[src/rtl/pc_fetch_register_if.sv]
// pc_fetch_register_if: fetch-stage PC bus.
// Bundles the stall/redirect inputs, the pc+4 return path from the external
// aligner and the PC-side outputs. With ALIGN_CHECK_EN defined the bus also
// carries the address-alignment fault report (addr_err / bad_addr).
// master = the fetch controller / pipeline side, slave = pc_fetch_register.
interface pc_fetch_register_if;
  logic        stall;
  logic [31:0] pc_plus4;
  logic        branch_taken;
  logic [15:0] branch_offset;
  logic        jump;
  logic [25:0] jump_index;
  logic        jump_reg;
  logic [31:0] jr_addr;
  logic [31:0] pc;
  logic        pc_valid;
  logic        flush;
  logic        redirect_pending;
`ifdef ALIGN_CHECK_EN
  logic        addr_err;
  logic [31:0] bad_addr;

  modport master (
    output stall, pc_plus4, branch_taken, branch_offset,
           jump, jump_index, jump_reg, jr_addr,
    input  pc, pc_valid, flush, redirect_pending, addr_err, bad_addr
  );

  modport slave (
    input  stall, pc_plus4, branch_taken, branch_offset,
           jump, jump_index, jump_reg, jr_addr,
    output pc, pc_valid, flush, redirect_pending, addr_err, bad_addr
  );
`else
  modport master (
    output stall, pc_plus4, branch_taken, branch_offset,
           jump, jump_index, jump_reg, jr_addr,
    input  pc, pc_valid, flush, redirect_pending
  );

  modport slave (
    input  stall, pc_plus4, branch_taken, branch_offset,
           jump, jump_index, jump_reg, jr_addr,
    output pc, pc_valid, flush, redirect_pending
  );
`endif
endinterface

[src/rtl/pc_fetch_register.sv]
// pc_fetch_register: program-counter stage of the MIPS fetch path.
// Holds the current PC, drives it to the external +4 aligner and picks the
// next PC from sequential / branch / jump / jump-register sources
// (priority jump_reg > jump > branch_taken). Redirects that arrive while
// stalled are parked in a single pending slot (newest wins) and released on
// the first unstalled edge.
// Optional feature macro: ALIGN_CHECK_EN -- a JR target with [1:0] != 00
// loads EXC_VECTOR instead, pulses addr_err and captures bad_addr.
module pc_fetch_register #(
  parameter logic [31:0] RESET_VECTOR = 32'h0000_0000
`ifdef ALIGN_CHECK_EN
  ,
  parameter logic [31:0] EXC_VECTOR   = 32'h8000_0180
`endif
) (
  input  logic                   clk,
  input  logic                   rst,
  pc_fetch_register_if.slave     bus
);

  // Branch target: sequential PC plus the sign-extended word offset.
  function automatic logic [31:0] branch_target(
    input logic        [31:0] seq_pc,
    input logic signed [15:0] offset
  );
    logic signed [31:0] disp;
    disp = {{14{offset[15]}}, offset, 2'b00};
    return seq_pc + disp;
  endfunction

  // Jump target: keep the 256 MB region of the sequential PC.
  function automatic logic [31:0] jump_target(
    input logic [31:0] seq_pc,
    input logic [25:0] index
  );
    return {seq_pc[31:28], index, 2'b00};
  endfunction

`ifdef ALIGN_CHECK_EN
  // A word fetch address must have its two low bits clear.
  function automatic logic misaligned(input logic [31:0] addr);
    return addr[1:0] != 2'b00;
  endfunction
`endif

  // Architectural state.
  logic [31:0] pc_p0;
  logic        pc_valid_p0;
  logic        flush_p0;
  logic        pend_vld_p0;
  logic [31:0] pend_tgt_p0;
`ifdef ALIGN_CHECK_EN
  logic        pend_jr_p0;
  logic        addr_err_p0;
  logic [31:0] bad_addr_p0;
`endif

  // Redirect decode of the current strobes.
  logic        strobe;
  logic [31:0] strobe_tgt;
`ifdef ALIGN_CHECK_EN
  logic        strobe_jr;
`endif

  // Load selection for the coming edge.
  logic        load;
  logic [31:0] load_tgt;
`ifdef ALIGN_CHECK_EN
  logic        load_jr;
  logic        load_fault;
`endif

  // ---- stage 0: redirect decode (priority jump_reg > jump > branch) ----
  // Resolve coincident strobes to one target; lower priorities are dropped.
  always_comb begin
    strobe     = bus.jump_reg | bus.jump | bus.branch_taken;
    strobe_tgt = branch_target(bus.pc_plus4, bus.branch_offset);
`ifdef ALIGN_CHECK_EN
    strobe_jr  = 1'b0;
`endif
    if (bus.jump_reg) begin
      strobe_tgt = bus.jr_addr;
`ifdef ALIGN_CHECK_EN
      strobe_jr  = 1'b1;
`endif
    end else if (bus.jump) begin
      strobe_tgt = jump_target(bus.pc_plus4, bus.jump_index);
    end
  end

  // ---- stage 0: next-PC source selection ----
  // A live strobe beats a parked redirect; nothing loads while stalled.
  always_comb begin
    load     = 1'b0;
    load_tgt = strobe_tgt;
`ifdef ALIGN_CHECK_EN
    load_jr  = strobe_jr;
`endif
    if (!bus.stall) begin
      if (strobe) begin
        load = 1'b1;
      end else if (pend_vld_p0) begin
        load     = 1'b1;
        load_tgt = pend_tgt_p0;
`ifdef ALIGN_CHECK_EN
        load_jr  = pend_jr_p0;
`endif
      end
    end
`ifdef ALIGN_CHECK_EN
    load_fault = load & load_jr & misaligned(load_tgt);
`endif
  end

  // ---- stage 0 -> p0 register boundary ----
  // PC, pending slot and status flags; reset overrides every other input.
  always_ff @(posedge clk) begin
    if (rst) begin
      pc_p0       <= RESET_VECTOR;
      pc_valid_p0 <= 1'b0;
      flush_p0    <= 1'b0;
      pend_vld_p0 <= 1'b0;
      pend_tgt_p0 <= 32'h0;
`ifdef ALIGN_CHECK_EN
      pend_jr_p0  <= 1'b0;
      addr_err_p0 <= 1'b0;
      bad_addr_p0 <= 32'h0;
`endif
    end else begin
      flush_p0 <= 1'b0;
`ifdef ALIGN_CHECK_EN
      addr_err_p0 <= 1'b0;
`endif
      if (!bus.stall) begin
        pc_valid_p0 <= 1'b1;
        // Either the parked redirect is consumed or a newer strobe overrides it.
        pend_vld_p0 <= 1'b0;
        if (load) begin
          flush_p0 <= 1'b1;
`ifdef ALIGN_CHECK_EN
          if (load_fault) begin
            pc_p0       <= EXC_VECTOR;
            addr_err_p0 <= 1'b1;
            bad_addr_p0 <= load_tgt;
          end else begin
            pc_p0 <= load_tgt;
          end
`else
          pc_p0 <= load_tgt;
`endif
        end else begin
          pc_p0 <= bus.pc_plus4;
        end
      end else if (strobe) begin
        // Stalled: park the newest redirect, overwriting any older one.
        pend_vld_p0 <= 1'b1;
        pend_tgt_p0 <= strobe_tgt;
`ifdef ALIGN_CHECK_EN
        pend_jr_p0  <= strobe_jr;
`endif
      end
    end
  end

  assign bus.pc               = pc_p0;
  assign bus.pc_valid         = pc_valid_p0;
  assign bus.flush            = flush_p0;
  assign bus.redirect_pending = pend_vld_p0;
`ifdef ALIGN_CHECK_EN
  assign bus.addr_err         = addr_err_p0;
  assign bus.bad_addr         = bad_addr_p0;
`endif

endmodule

[src/flat_wrapper.sv]
// flat-port wrapper written by rule: the top's interface ports become plain ports
module pc_fetch_register_flat 
#(
  parameter logic [31:0] RESET_VECTOR = 32'h0000_0000

)
  (clk, rst, bus_stall, bus_pc_plus4, bus_branch_taken, bus_branch_offset, bus_jump, bus_jump_index, bus_jump_reg, bus_jr_addr, bus_pc, bus_pc_valid, bus_flush, bus_redirect_pending);
  pc_fetch_register_if bus_i ();
  input  logic clk;
  input  logic rst;
  input wire logic [$bits(bus_i.stall)-1:0] bus_stall;
  input wire logic [$bits(bus_i.pc_plus4)-1:0] bus_pc_plus4;
  input wire logic [$bits(bus_i.branch_taken)-1:0] bus_branch_taken;
  input wire logic [$bits(bus_i.branch_offset)-1:0] bus_branch_offset;
  input wire logic [$bits(bus_i.jump)-1:0] bus_jump;
  input wire logic [$bits(bus_i.jump_index)-1:0] bus_jump_index;
  input wire logic [$bits(bus_i.jump_reg)-1:0] bus_jump_reg;
  input wire logic [$bits(bus_i.jr_addr)-1:0] bus_jr_addr;
  output wire logic [$bits(bus_i.pc)-1:0] bus_pc;
  output wire logic [$bits(bus_i.pc_valid)-1:0] bus_pc_valid;
  output wire logic [$bits(bus_i.flush)-1:0] bus_flush;
  output wire logic [$bits(bus_i.redirect_pending)-1:0] bus_redirect_pending;
  assign bus_i.stall = bus_stall;
  assign bus_i.pc_plus4 = bus_pc_plus4;
  assign bus_i.branch_taken = bus_branch_taken;
  assign bus_i.branch_offset = bus_branch_offset;
  assign bus_i.jump = bus_jump;
  assign bus_i.jump_index = bus_jump_index;
  assign bus_i.jump_reg = bus_jump_reg;
  assign bus_i.jr_addr = bus_jr_addr;
  assign bus_pc = bus_i.pc;
  assign bus_pc_valid = bus_i.pc_valid;
  assign bus_flush = bus_i.flush;
  assign bus_redirect_pending = bus_i.redirect_pending;
  pc_fetch_register #(.RESET_VECTOR(RESET_VECTOR)) u_core (.clk(clk), .rst(rst), .bus(bus_i));
endmodule
[config.mk]
export PLATFORM = asap7
export DESIGN_NAME = pc_fetch_register_flat
export DESIGN_NICKNAME = d
export VERILOG_FILES = /design/src/rtl/pc_fetch_register_if.sv /design/src/rtl/pc_fetch_register.sv /design/src/flat_wrapper.sv
export SDC_FILE = /design/constraint.sdc
export NUM_CORES = 1
export LEC_CHECK = 0
export BUFFER_PORTS_ARGS = -buffer_cell BUFx2_ASAP7_75t_R
export CAP_MARGIN = 20
export CORE_MARGIN = 0.75
export CORE_UTILIZATION = 30
export CORNER = WC
export DETAILED_ROUTE_END_ITERATION = 12
export PLACE_DENSITY = 0.63
export RECOVER_POWER = 100
export SYNTH_ARGS = -nofsm -noshare
export SYNTH_HDL_FRONTEND = slang
export SYNTH_SLANG_ARGS = --single-unit
[constraint.sdc]
# times in ps, capacitances in fF
create_clock -name clk -period 1440 [get_ports clk]
set_clock_uncertainty 10 [all_clocks]
set_input_delay 144 -clock clk [delete_from_list [all_inputs] [get_ports clk]]
set_output_delay 144 -clock clk [all_outputs]
set_load 5 [all_outputs]
Word-level counts from Yosys, hierarchy flattened
Cells that the tools add are included.

$add $sub $neg: 1. Eq/ne operators: 0. Bitwise logic cells: 3. Shift-type cells: 0. Reduce and logical (&&, ||, !) cells: 3. Muxes and demuxes: 9. Multipliers: 0. Divide/modulo/power cells: 0. Order comparisons: 0.

Operators by type and width (count): $mux W32 (5); $add A32 B32 Y32 (1); $mux W1 (4); $reduce_or A2 Y1 (2); $or A1 B1 Y1 (2); $reduce_and A2 Y1 (1); $not A1 Y1 (1).

Bits in latches: 0. RAM bits: 0. ROM bits: 0. Bits of input ports: 112. Flip-flop bits (word level): 67. Memories: 0.

Longest topological paths before layout
Gate-level depths: netlist of the first run.

Word-level depth: 6. Depth in mapped cells: 12. Mapped depth without buffers: 11.

Worst setup path after synthesis of the first run
OpenSTA, ideal clock, no wires.

Path type: input to register. From: input port bus_branch_offset[0]. To: register u_core.pend_tgt_p0[26]. Library setup time: 7.9 ps. Stages on the path: 12. Path buffers: 1. Setup slack: 797.1 ps. Required time: 1422.1 ps. Arrival time: 625.0 ps. Cell sequence: AND2x2 > FAx1 > INVx1 > OA211x2 > OAI21x1 > AOI21x1 > OA211x2 > AO21x1 > XNOR2x1 > AO222x2 > OA211x2 > BUFx6f.

Cells in the longest elaborated chain, start to end: 3.

RTL lines: start, declared (line flat_wrapper.sv:14) `input wire logic [$bits(bus_i.branch_offset)-1:0] bus_branch_offset;`; $add A32 B32 Y32 (line pc_fetch_register.sv:28) `return seq_pc + disp;`; $mux W32 (line pc_fetch_register.sv:86) `end else if (bus.jump) begin`; $mux W32 (line pc_fetch_register.sv:81) `if (bus.jump_reg) begin`; end signal, assigned (line pc_fetch_register.sv:157) `pend_tgt_p0 <= strobe_tgt;`; end, declared (line pc_fetch_register.sv:51) `logic [31:0] pend_tgt_p0;`.

No other way between the ends. A chain may end at the register's enable or synchronous reset.

Worst setup path after layout of the first run
From: input port bus_jump. To: register u_core.pend_tgt_p0[30].

Cells in the longest elaborated chain, start to end: 3. Elaborated cells on any way between the ends: 5.

RTL lines: start, declared (line flat_wrapper.sv:15) `input wire logic [$bits(bus_i.jump)-1:0] bus_jump;`; $or A1 B1 Y1 (2 in a row) (line pc_fetch_register.sv:76) `strobe = bus.jump_reg | bus.jump | bus.branch_taken;`; $reduce_and A2 Y1 (no source line).

Several ways; a longest one is shown, not always the timed one.

==> out/results.tsv, run 1 <==
metric	value	unit
track_usage	8.58	%
grt_use_m2	20.0	%
m3_usage	16.8	%
worstHoldPathType	flip-flop to flip-flop	
crit_chain	BUFx2, NOR2x1, AO21x1, BUFx2, OR4x1, AND4x1	
netlist-cell-type-count	43	
p_per_area	1320	nW/µm²
grt_pass1_wl	3820	µm
grt_pass1_vias	6846	
stdcell_count	978	
gp_congestion	0.582	
drt_pass1_iterations	4	
core_area	300	µm²
drc	0	
max_cap_viol_count	0	
syn_area	90.9	µm²
yosysSeqAreaShare	21.5	%
synth_fp_nets	884	
cts.sinks	67	
final_cell_mix	BUFx2, AO21x1, DFFHQNx1	
die_y	18.9	µm
cp-end-kind	flip-flop	
cts_buffers	9	
htree_levels	3	
cts_setup_buffers	0	
syn_avg_cell_area	0.118	µm²
final_common_cell	BUFx2	
cts.repair.resized	0	
cp-start-kind	input pin	
hold_viol	0	
min_period	741	ps
use_m4	2.23	%
drive_above_1_share	46.7	%
vias	7698	
start_util	30.3	%
clkLatencyLatePin	94	ps
dpl_cell_area	99.0	µm²
report.final.slew_viol_count	68	
worstMarginPinSlew	382	ps
violations	slew limit	
critPathArrivalTime	800	ps
synthCells	771	
clk_pin_slew	37	ps
rsz0062_at_grt	false	
ys_ff_latch	67	
tns	0	ps
cp_slowest_cell	AO21x1	
hold_buffers	0	
root_buffer	BUFx4	
outcome	complete, but fails checks	
portBuffers	146	
max_clock_freq	1.35	GHz
setup_ws	699	ps
cpPeakStageDelay	197	ps
rows	64	
yosys_warnings	1	
fp.dieW	18.9	µm
ys_async_sr_fraction	0	%
fin_area	100	µm²
place_ws	652	ps
via_per_inst	7.87	
antenna_cells	0	
max-vdd-ir-drop	0.390	mV
wl	2590	µm
yosys_most_used_dff	DFFHQNx1	
fin_crit_sh	51.4	%
grt-ovfl-total	0	
worstPathMaxFanout	28	
ios	147	
required	1499	ps
synthToLayoutAreaGrowth	10.5	%
cts_buffer_depth	2	
slew_headroom	-19.4	%
drtIter0Drc	211	
grt_max_degree	40	
place_hpwl	2030	µm
fin_nets	958	
wl_per_cell	2.65	µm
dp_cells	962	
critPathMostFrequentCell	BUFx2	
critPathKind	input pin to flip-flop	
fillers	1496	
p_leak	1070	nW
dieArea	357	µm²
setup_viol	0	
ant_nets	0	
cts_tree	done	
grt.busiest_layer	M2	
[layout make-up]
type	instances	area (µm²)	share of cell area, %
clock buffer	10	0.991	0.987
clock inverter	6	0.496	0.494
timing repair buffer	153	11.2	11.1
sequential	67	19.5	19.5
multi-input combinational	549	61.7	61.4
tap	128	3.73	3.72
inverter	65	2.84	2.83
[cell families (layout without fill, tap and decap cells)]
logic type / count (synthesis) / in the layout / synth area share [%]
XOR/XNOR: 49 / 49 / 8.72
AO/OA/AOI/OAI: 277 / 277 / 36.2
flip-flops: 67 / 67 / 21.5
AND/OR/NAND/NOR: 212 / 212 / 21.3
buffers and inverters: 155 / 234 / 10.6
adder cells (fa/ha/maj): 11 / 11 / 1.67
[critical path, delay by kind of cell]
family	cells	cell delay, ps
buffers and inverters	2	219
and+or+nand+nor	3	216
AOI/OAI and AO/OA	1	197
[path summary, 6_finish.rpt]
kind	startpoint	endpoint	slack, ps	cells after the start
setup / recovery	bus_jump	u_core.pend_tgt_p0[30]$_SDFFE_PP0P_	699	6
setup reg to reg	u_core.bus.redirect_pending$_SDFFE_PP0P_	u_core.bus.pc[30]$_SDFFE_PP0N_	874	6
hold / removal	u_core.pend_tgt_p0[22]$_SDFFE_PP0P_	u_core.pend_tgt_p0[22]$_SDFFE_PP0P_	76	1
hold reg to reg	u_core.pend_tgt_p0[22]$_SDFFE_PP0P_	u_core.pend_tgt_p0[22]$_SDFFE_PP0P_	76	1
[through the flow]
stage / total power [mW] / hold WS [ps] / utilization [%]
after floorplan: 0.0953 / 72.6 / -
after global placement: 0.105 / 75.4 / 33.0
after detailed placement: 0.105 / 75.1 / 33.0
after CTS: 0.133 / 76.4 / 33.4
after global routing: 0.137 / 82.1 / 33.4
final: 0.133 / 76.0 / 33.4
[where the power goes]
part | total [mW] | switching (mW) | internal, mW
Clock | 0.0288 | 0.0178 | 0.0110
Sequential | 0.0496 | 0.00189 | 0.0476
Combinational | 0.0542 | 0.0272 | 0.0262
[per-layer routing]
| layer | vias to the layer above | part of all wire, % | wire length [µm] |
|---|---|---|---|
| M6 | 0 | 0 | 0 |
| M4 | 119 | 9.9 | 256 |
| M7 | - | 0 | 0 |
| M2 | 4195 | 39 | 1010 |
| M1 | 2883 | - | - |
| M5 | 0 | 4.2 | 108 |
| M3 | 501 | 47 | 1210 |
[Yosys cell counts (2+ instances only)]
cell,n,area (µm²)
AND2x2,38,3.32
AND3x1,15,1.31
AND4x1,10,1.02
AND5x1,5,0.583
AO211x2,2,0.467
AO21x1,68,5.95
AO221x1,13,1.90
AO222x2,9,1.57
AO22x1,10,1.31
AO31x2,2,0.467
AO32x1,9,1.05
AOI211x1,6,1.05
AOI21x1,22,2.57
AOI221x1,8,1.63
AOI22x1,6,0.875
BUFx2,85,6.20
BUFx3,2,0.175
BUFx6f,3,0.437
DFFHQNx1,67,19.5
INVx1,64,2.80
MAJx2,10,1.31
NAND2x1,54,4.72
NAND3x1,2,0.321
NOR2x1,27,2.36
OA211x2,56,6.53
OA21x2,39,3.98
OA22x2,7,1.02
OAI21x1,16,1.87
OR2x2,19,1.66
OR3x1,21,1.84
OR4x1,18,1.84
OR5x1,2,0.233
XNOR2x1,4,0.700
XNOR2x2,19,3.05
XOR2x2,25,4.01
[registers in the layout (all words and copies together) (netlist names)]
register,cells
u_core.bus.flush,1
u_core.bus.pc,32
u_core.bus.pc_valid,1
u_core.bus.redirect_pending,1
u_core.pend_tgt_p0,32
(Power assumes the default switching activity.)
==> inputs of run 2 (changes only) <==
==> constraint.sdc (replaced) <==
# times in ps, capacitances in fF
create_clock -name clk -period 732 [get_ports clk]
set_clock_uncertainty 10 [all_clocks]
set_input_delay 73.2 -clock clk [delete_from_list [all_inputs] [get_ports clk]]
set_output_delay 73.2 -clock clk [all_outputs]
set_load 5 [all_outputs]
==> out/results.tsv, run 2 (synthesis results as in run 1) <==
metric	value	unit	change
wl	2640	µm	+2.0%
slew_headroom	10.3	%	+30 points
via_per_inst	7.85		-0.27%
hp-start	bus_pc_plus4[16]		
core_area	300	µm²	unchanged
vias	7732		+0.44%
final_common_cell	BUFx2		
total_power	0.280	mW	+110%
drc	0		unchanged
fillers	1484		-0.80%
worstPathMaxFanout	46		+64%
area.sequential	19.5	µm²	unchanged
required	794	ps	-706 ps
critPathMostFrequentCell	BUFx2		
cts.repair.resized	0		unchanged
r2r-end	u_core.bus.pc[30]$_SDFFE_PP0N_		
ant_nets	0		unchanged
portBuffers	146		unchanged
cts_setup_buffers	0		unchanged
route.m4.wl	253	µm	-1.2%
fin_nets	965		+0.73%
crit_chain	BUFx2, BUFx2, NOR2x1, AO21x1, BUFx2, AO21x1, OA211x2		
rr_startpoint	u_core.bus.redirect_pending$_SDFFE_PP0P_		
setup_viol	0		unchanged
dieArea	357	µm²	unchanged
rsz0062_at_grt	false		
wl_m2	1070	µm	+5.6%
whs_endpoint	u_core.bus.pc[16]$_SDFFE_PP0N_		
max_clock_freq	1.61	GHz	
clkLatencyLatePin	96	ps	+2 ps
grt_pass1_wl	3840	µm	+0.52%
p_leak	1100	nW	+2.4%
report.final.slew_viol_count	0		-100%
cts_buffers	9		unchanged
cp_slowest_cell	AO21x1		
cp-start-kind	input pin		
hold_viol	0		unchanged
cts_tree	done		
antenna_cells	0		unchanged
grt-ovfl-total	0		unchanged
r2r_cells	6		unchanged
ios	147		unchanged
final_cell_mix	BUFx2, AO21x1, DFFHQNx1		
worstHoldPathCells	2		+1
drt_pass1_iterations	4		unchanged
grt_pass1_vias	6837		-0.13%
worstHoldPathType	input pin to flip-flop		
cts_buffer_depth	2		unchanged
outcome	finished, final reports clean		
min_period	620	ps	
worstMarginPinSlew	287	ps	-95.1 ps
grt_max_degree	47		+18%
multiInputGateArea	61.7	µm²	unchanged
fin_crit_sh	84.7	%	
clk_pin_slew	40	ps	+3 ps
die_y	18.9	µm	unchanged
r2r_slack	217	ps	-657 ps
wl_per_cell	2.68	µm	+1.3%
max-vdd-ir-drop	1.02	mV	+160%
place_hpwl	2040	µm	+0.20%
hold_buffers	0		unchanged
cts.sinks	67		unchanged
p_per_area	2750	nW/µm²	+110%
critPathArrivalTime	681	ps	-119 ps
cp-end-kind	flip-flop		
drive_above_1_share	47.1	%	+0.44 points
gp_congestion	0.591		+1.6%
start_util	30.3	%	unchanged
max_cap_viol_count	0		unchanged
root_buffer	BUFx4		
track_usage	8.73	%	+0.16 points
rows	64		unchanged
fp.dieW	18.9	µm	unchanged
cpPeakStageDelay	156	ps	-41 ps
tns	0	ps	unchanged
place_ws	97.1	ps	-555 ps
htree_levels	3		unchanged
critPathKind	input pin to flip-flop		
synthToLayoutAreaGrowth	11.8	%	
setup_ws	112	ps	-587 ps
drtIter0Drc	254		+20%
wl_m3	1200	µm	-0.91%
run 2: changes by cell type in the layout (fill, tap and decap cells not counted), sizes merged:
| cell | delta |
|---|---|
| BUF | +10 |
| INV | -3 |
run 2: how the worst max path moves through the flow:
| stage | start | depth (start not counted) | end |
|---|---|---|---|
| detailed placement | bus_pc_plus4[2] | 12 | u_core.bus.pc[30]$_SDFFE_PP0N_ |
| global route | bus_jump_reg | 7 | u_core.pend_tgt_p0[12]$_SDFFE_PP0P_ |
| finish | bus_jump_reg | 7 | u_core.pend_tgt_p0[12]$_SDFFE_PP0P_ |
| global placement | bus_pc_plus4[2] | 12 | u_core.bus.pc[30]$_SDFFE_PP0N_ |
| floorplan | bus_branch_offset[0] | 12 | u_core.pend_tgt_p0[26]$_SDFFE_PP0P_ |
| CTS | bus_pc_plus4[2] | 12 | u_core.bus.pc[30]$_SDFFE_PP0N_ |
run 2: power breakdown:
part	internal (mW)	switching (mW)
clock network	0.0407	0.0355
registers	0.0936	0.00364
logic	0.0514	0.0536
total	0.186	0.0928
run 2: area by class of cell:
class	count	area share, %
multi-input cells	549	60.7
flip-flops and latches	67	19.2
repair buffers	160	11.5
well taps	128	3.67
inverters	65	2.80
clock buffers	13	1.85
clock inverters	3	0.273
run 2: per-layer routing:
layer / track usage (%) / vias to the layer above / part of all wire, %
M6: 0 / 0 / 0
M2: 21.0 / 4168 / 40
M3: 16.5 / 552 / 45
M5: 3.10 / 0 / 4.4
M4: 1.99 / 114 / 9.6
M7: 0 / - / 0
M1: - / 2898 / -
run 2: through the flow:
step	instance area [µm²]	cells	hold slack, ps	util [%]
CTS	102	985	12.8	33.9
detailed placement	99.7	969	76.5	33.2
global route	102	985	8.70	33.8
finish	102	985	15.3	33.8
global placement	99.7	969	75.5	33.2
floorplan	90.9	771	72.6	-
run 2: worst max-delay path, delay by kind of cell:
kind | cells | cell delay [ps]
buffers and inverters | 3 | 272
AND/OR/NAND/NOR | 1 | 81
AO/OA/AOI/OAI | 3 | 244
==> inputs of run 3 (changes only) <==
--- a/config.mk
+++ b/config.mk
@@ -11,7 +11,7 @@
 export CORE_UTILIZATION = 30
 export CORNER = WC
 export DETAILED_ROUTE_END_ITERATION = 12
-export PLACE_DENSITY = 0.63
+export PLACE_DENSITY = 0.64
 export RECOVER_POWER = 100
 export SYNTH_ARGS = -nofsm -noshare
 export SYNTH_HDL_FRONTEND = slang
==> constraint.sdc (replaced) <==
# times in ps, capacitances in fF
create_clock -name clk -period 565 [get_ports clk]
set_clock_uncertainty 10 [all_clocks]
set_input_delay 56.5 -clock clk [delete_from_list [all_inputs] [get_ports clk]]
set_output_delay 56.5 -clock clk [all_outputs]
set_load 5 [all_outputs]
==> out/results.tsv, run 3 (synthesis results as in run 1) <==
metric	value	unit	change
outcome	finished, final reports clean		
rows	64		unchanged
dieArea	357	µm²	unchanged
seq_power_share	36.6	%	+1.8 points
vias	7936		+2.6%
worstMarginPinSlew	198	ps	-89.2 ps
cts_buffer_depth	2		unchanged
grt_max_degree	42		-11%
cts_buffers	9		unchanged
hp-start	bus_jr_addr[18]		
wl_m2	1090	µm	+1.7%
route.m4.wl	272	µm	+7.5%
r2r-end	u_core.bus.pc[25]$_SDFFE_PP0N_		
ant_nets	0		unchanged
die_y	18.9	µm	unchanged
slew_headroom	38.2	%	+28 points
final_cell_mix	BUFx2, AO21x1, DFFHQNx1		
p_leak	1140	nW	+3.5%
place_hpwl	2150	µm	+5.7%
power.internal	0.228	mW	+23%
fp.dieW	18.9	µm	unchanged
worstHoldPathType	input pin to flip-flop		
worstHoldPathCells	3		+1
drc	0		unchanged
total_power	0.345	mW	+23%
setup_viol	0		unchanged
max_cap_viol_count	0		unchanged
cp-end-kind	flip-flop		
clk_pin_slew	37	ps	-3 ps
report.final.slew_viol_count	0		unchanged
drive_above_1_share	49.4	%	+2.3 points
cpLargestDelayFamily	compound AO/OA/AOI/OAI gates		
required	643	ps	-150 ps
crit_chain	BUFx2, AND2x2, FAx1, INVx1, OA211x2, OAI21x1, AOI21x1, OA211x2, OA211x2, OA21x2, OR4x1, AO222x2		
switching_share	33.7	%	+0.51 points
rsz0062_at_grt	false		
wl_m3	1240	µm	+3.1%
wl	2720	µm	+3.0%
clkLatencyLatePin	93	ps	-2 ps
cp-start-kind	input pin		
whs_endpoint	u_core.pend_tgt_p0[18]$_SDFFE_PP0P_		
final_common_cell	BUFx2		
dp_cells	1003		+3.5%
drt_pass1_iterations	4		unchanged
critPathKind	input pin to flip-flop		
rr_startpoint	u_core.bus.redirect_pending$_SDFFE_PP0P_		
cts_tree	done		
gp_congestion	0.604		+2.2%
drtIter0Drc	221		-13%
wl_per_cell	2.67	µm	-0.35%
hold_viol	0		unchanged
antenna_cells	0		unchanged
htree_levels	3		unchanged
max-vdd-ir-drop	0.930	mV	-8.4%
grt_pass1_wl	3990	µm	+3.8%
fin_nets	999		+3.5%
cp_slowest_cell	AO222x2		
ios	147		unchanged
core_area	300	µm²	unchanged
critPathMostFrequentCell	OA211x2		
crit_buf_inv	2		-1
grt_pass1_vias	7122		+4.2%
stdcell_count	1018		+3.4%
cts.repair.resized	0		unchanged
tns	0	ps	unchanged
utilization	34.6	%	+0.80 points
cts_setup_buffers	0		unchanged
r2r_slack	91	ps	-126 ps
grt-ovfl-total	0		unchanged
p_comb_share	41.2	%	+3.3 points
critPathArrivalTime	578	ps	-104 ps
fin_crit_sh	88.4	%	
r2r_cells	7		+1
min_period	499	ps	
switching_power	0.116	mW	+25%
root_buffer	BUFx4		
clock_power_share	22.2	%	-5.1 points
cpPeakStageDelay	61	ps	-96 ps
via_per_inst	7.80		-0.69%
max_clock_freq	2.00	GHz	
hold_buffers	0		unchanged
start_util	30.3	%	unchanged
worstPathMaxFanout	3		-93%
track_usage	9.00	%	+0.26 points
portBuffers	146		unchanged
synthToLayoutAreaGrowth	14.5	%	
holdWs	1.80	ps	-13.5 ps
cts.sinks	67		unchanged
p_per_area	3320	nW/µm²	+21%
[run 3: power by group through the flow]
| stage | sequential [mW] | combinational, mW | clock [mW] |
|---|---|---|---|
| finish | 0.126 | 0.142 | 0.0767 |
| global route | 0.127 | 0.148 | 0.0799 |
| CTS | 0.126 | 0.142 | 0.0766 |
| detailed placement | 0.130 | 0.141 | 0 |
| global placement | 0.130 | 0.141 | 0 |
| floorplan | 0.130 | 0.111 | 0 |
[run 3: layout make-up]
cell class,instances,area [µm²]
repair buffers,194,14.6
well taps,128,3.73
clock buffers,14,1.50
multi-input cells,549,61.7
clock inverters,1,0.0729
flip-flops and latches,67,19.5
fillers,1503,196
inverters,65,2.87
[run 3: stage by stage]
step | setup WS, ps | instance area, µm²
after floorplan | 9.62 | 90.9
after global placement | -28.0 | 103
after detailed placement | -30.2 | 103
after CTS | 68.5 | 104
after global routing | 56.8 | 104
final | 65.6 | 104
[run 3: how the worst max path moves through the flow]
stage                                                endpoint  slack (ps)                  from  cells after the start
after global placement         u_core.bus.pc[30]$_SDFFE_PP0N_         -28  bus_branch_offset[0]                     12
after global routing      u_core.pend_tgt_p0[18]$_SDFFE_PP0P_          57  bus_branch_offset[0]                     12
after detailed placement  u_core.pend_tgt_p0[18]$_SDFFE_PP0P_         -30  bus_branch_offset[0]                     12
after CTS                 u_core.pend_tgt_p0[18]$_SDFFE_PP0P_          68  bus_branch_offset[0]                     12
final                          u_core.bus.pc[30]$_SDFFE_PP0N_          66  bus_branch_offset[0]                     12
after floorplan           u_core.pend_tgt_p0[26]$_SDFFE_PP0P_          10  bus_branch_offset[0]                     12
[run 3: worst register-to-register path, delay by kind of cell, from the launching register on]
family                 cells  stage delay [ps]
AOI/OAI and AO/OA          1               26
and+or+nand+nor            3              143
buffers and inverters      3              184
DFF                        1               91
[run 3: metal layers]
metal	up-vias	global-route usage [%]	part of all wire [%]
M1	2963	-	-
M4	116	2.01	10
M2	4247	21.7	40
M6	0	0	0
M3	610	17.1	45
M7	-	0	0
M5	0	3.04	4.5
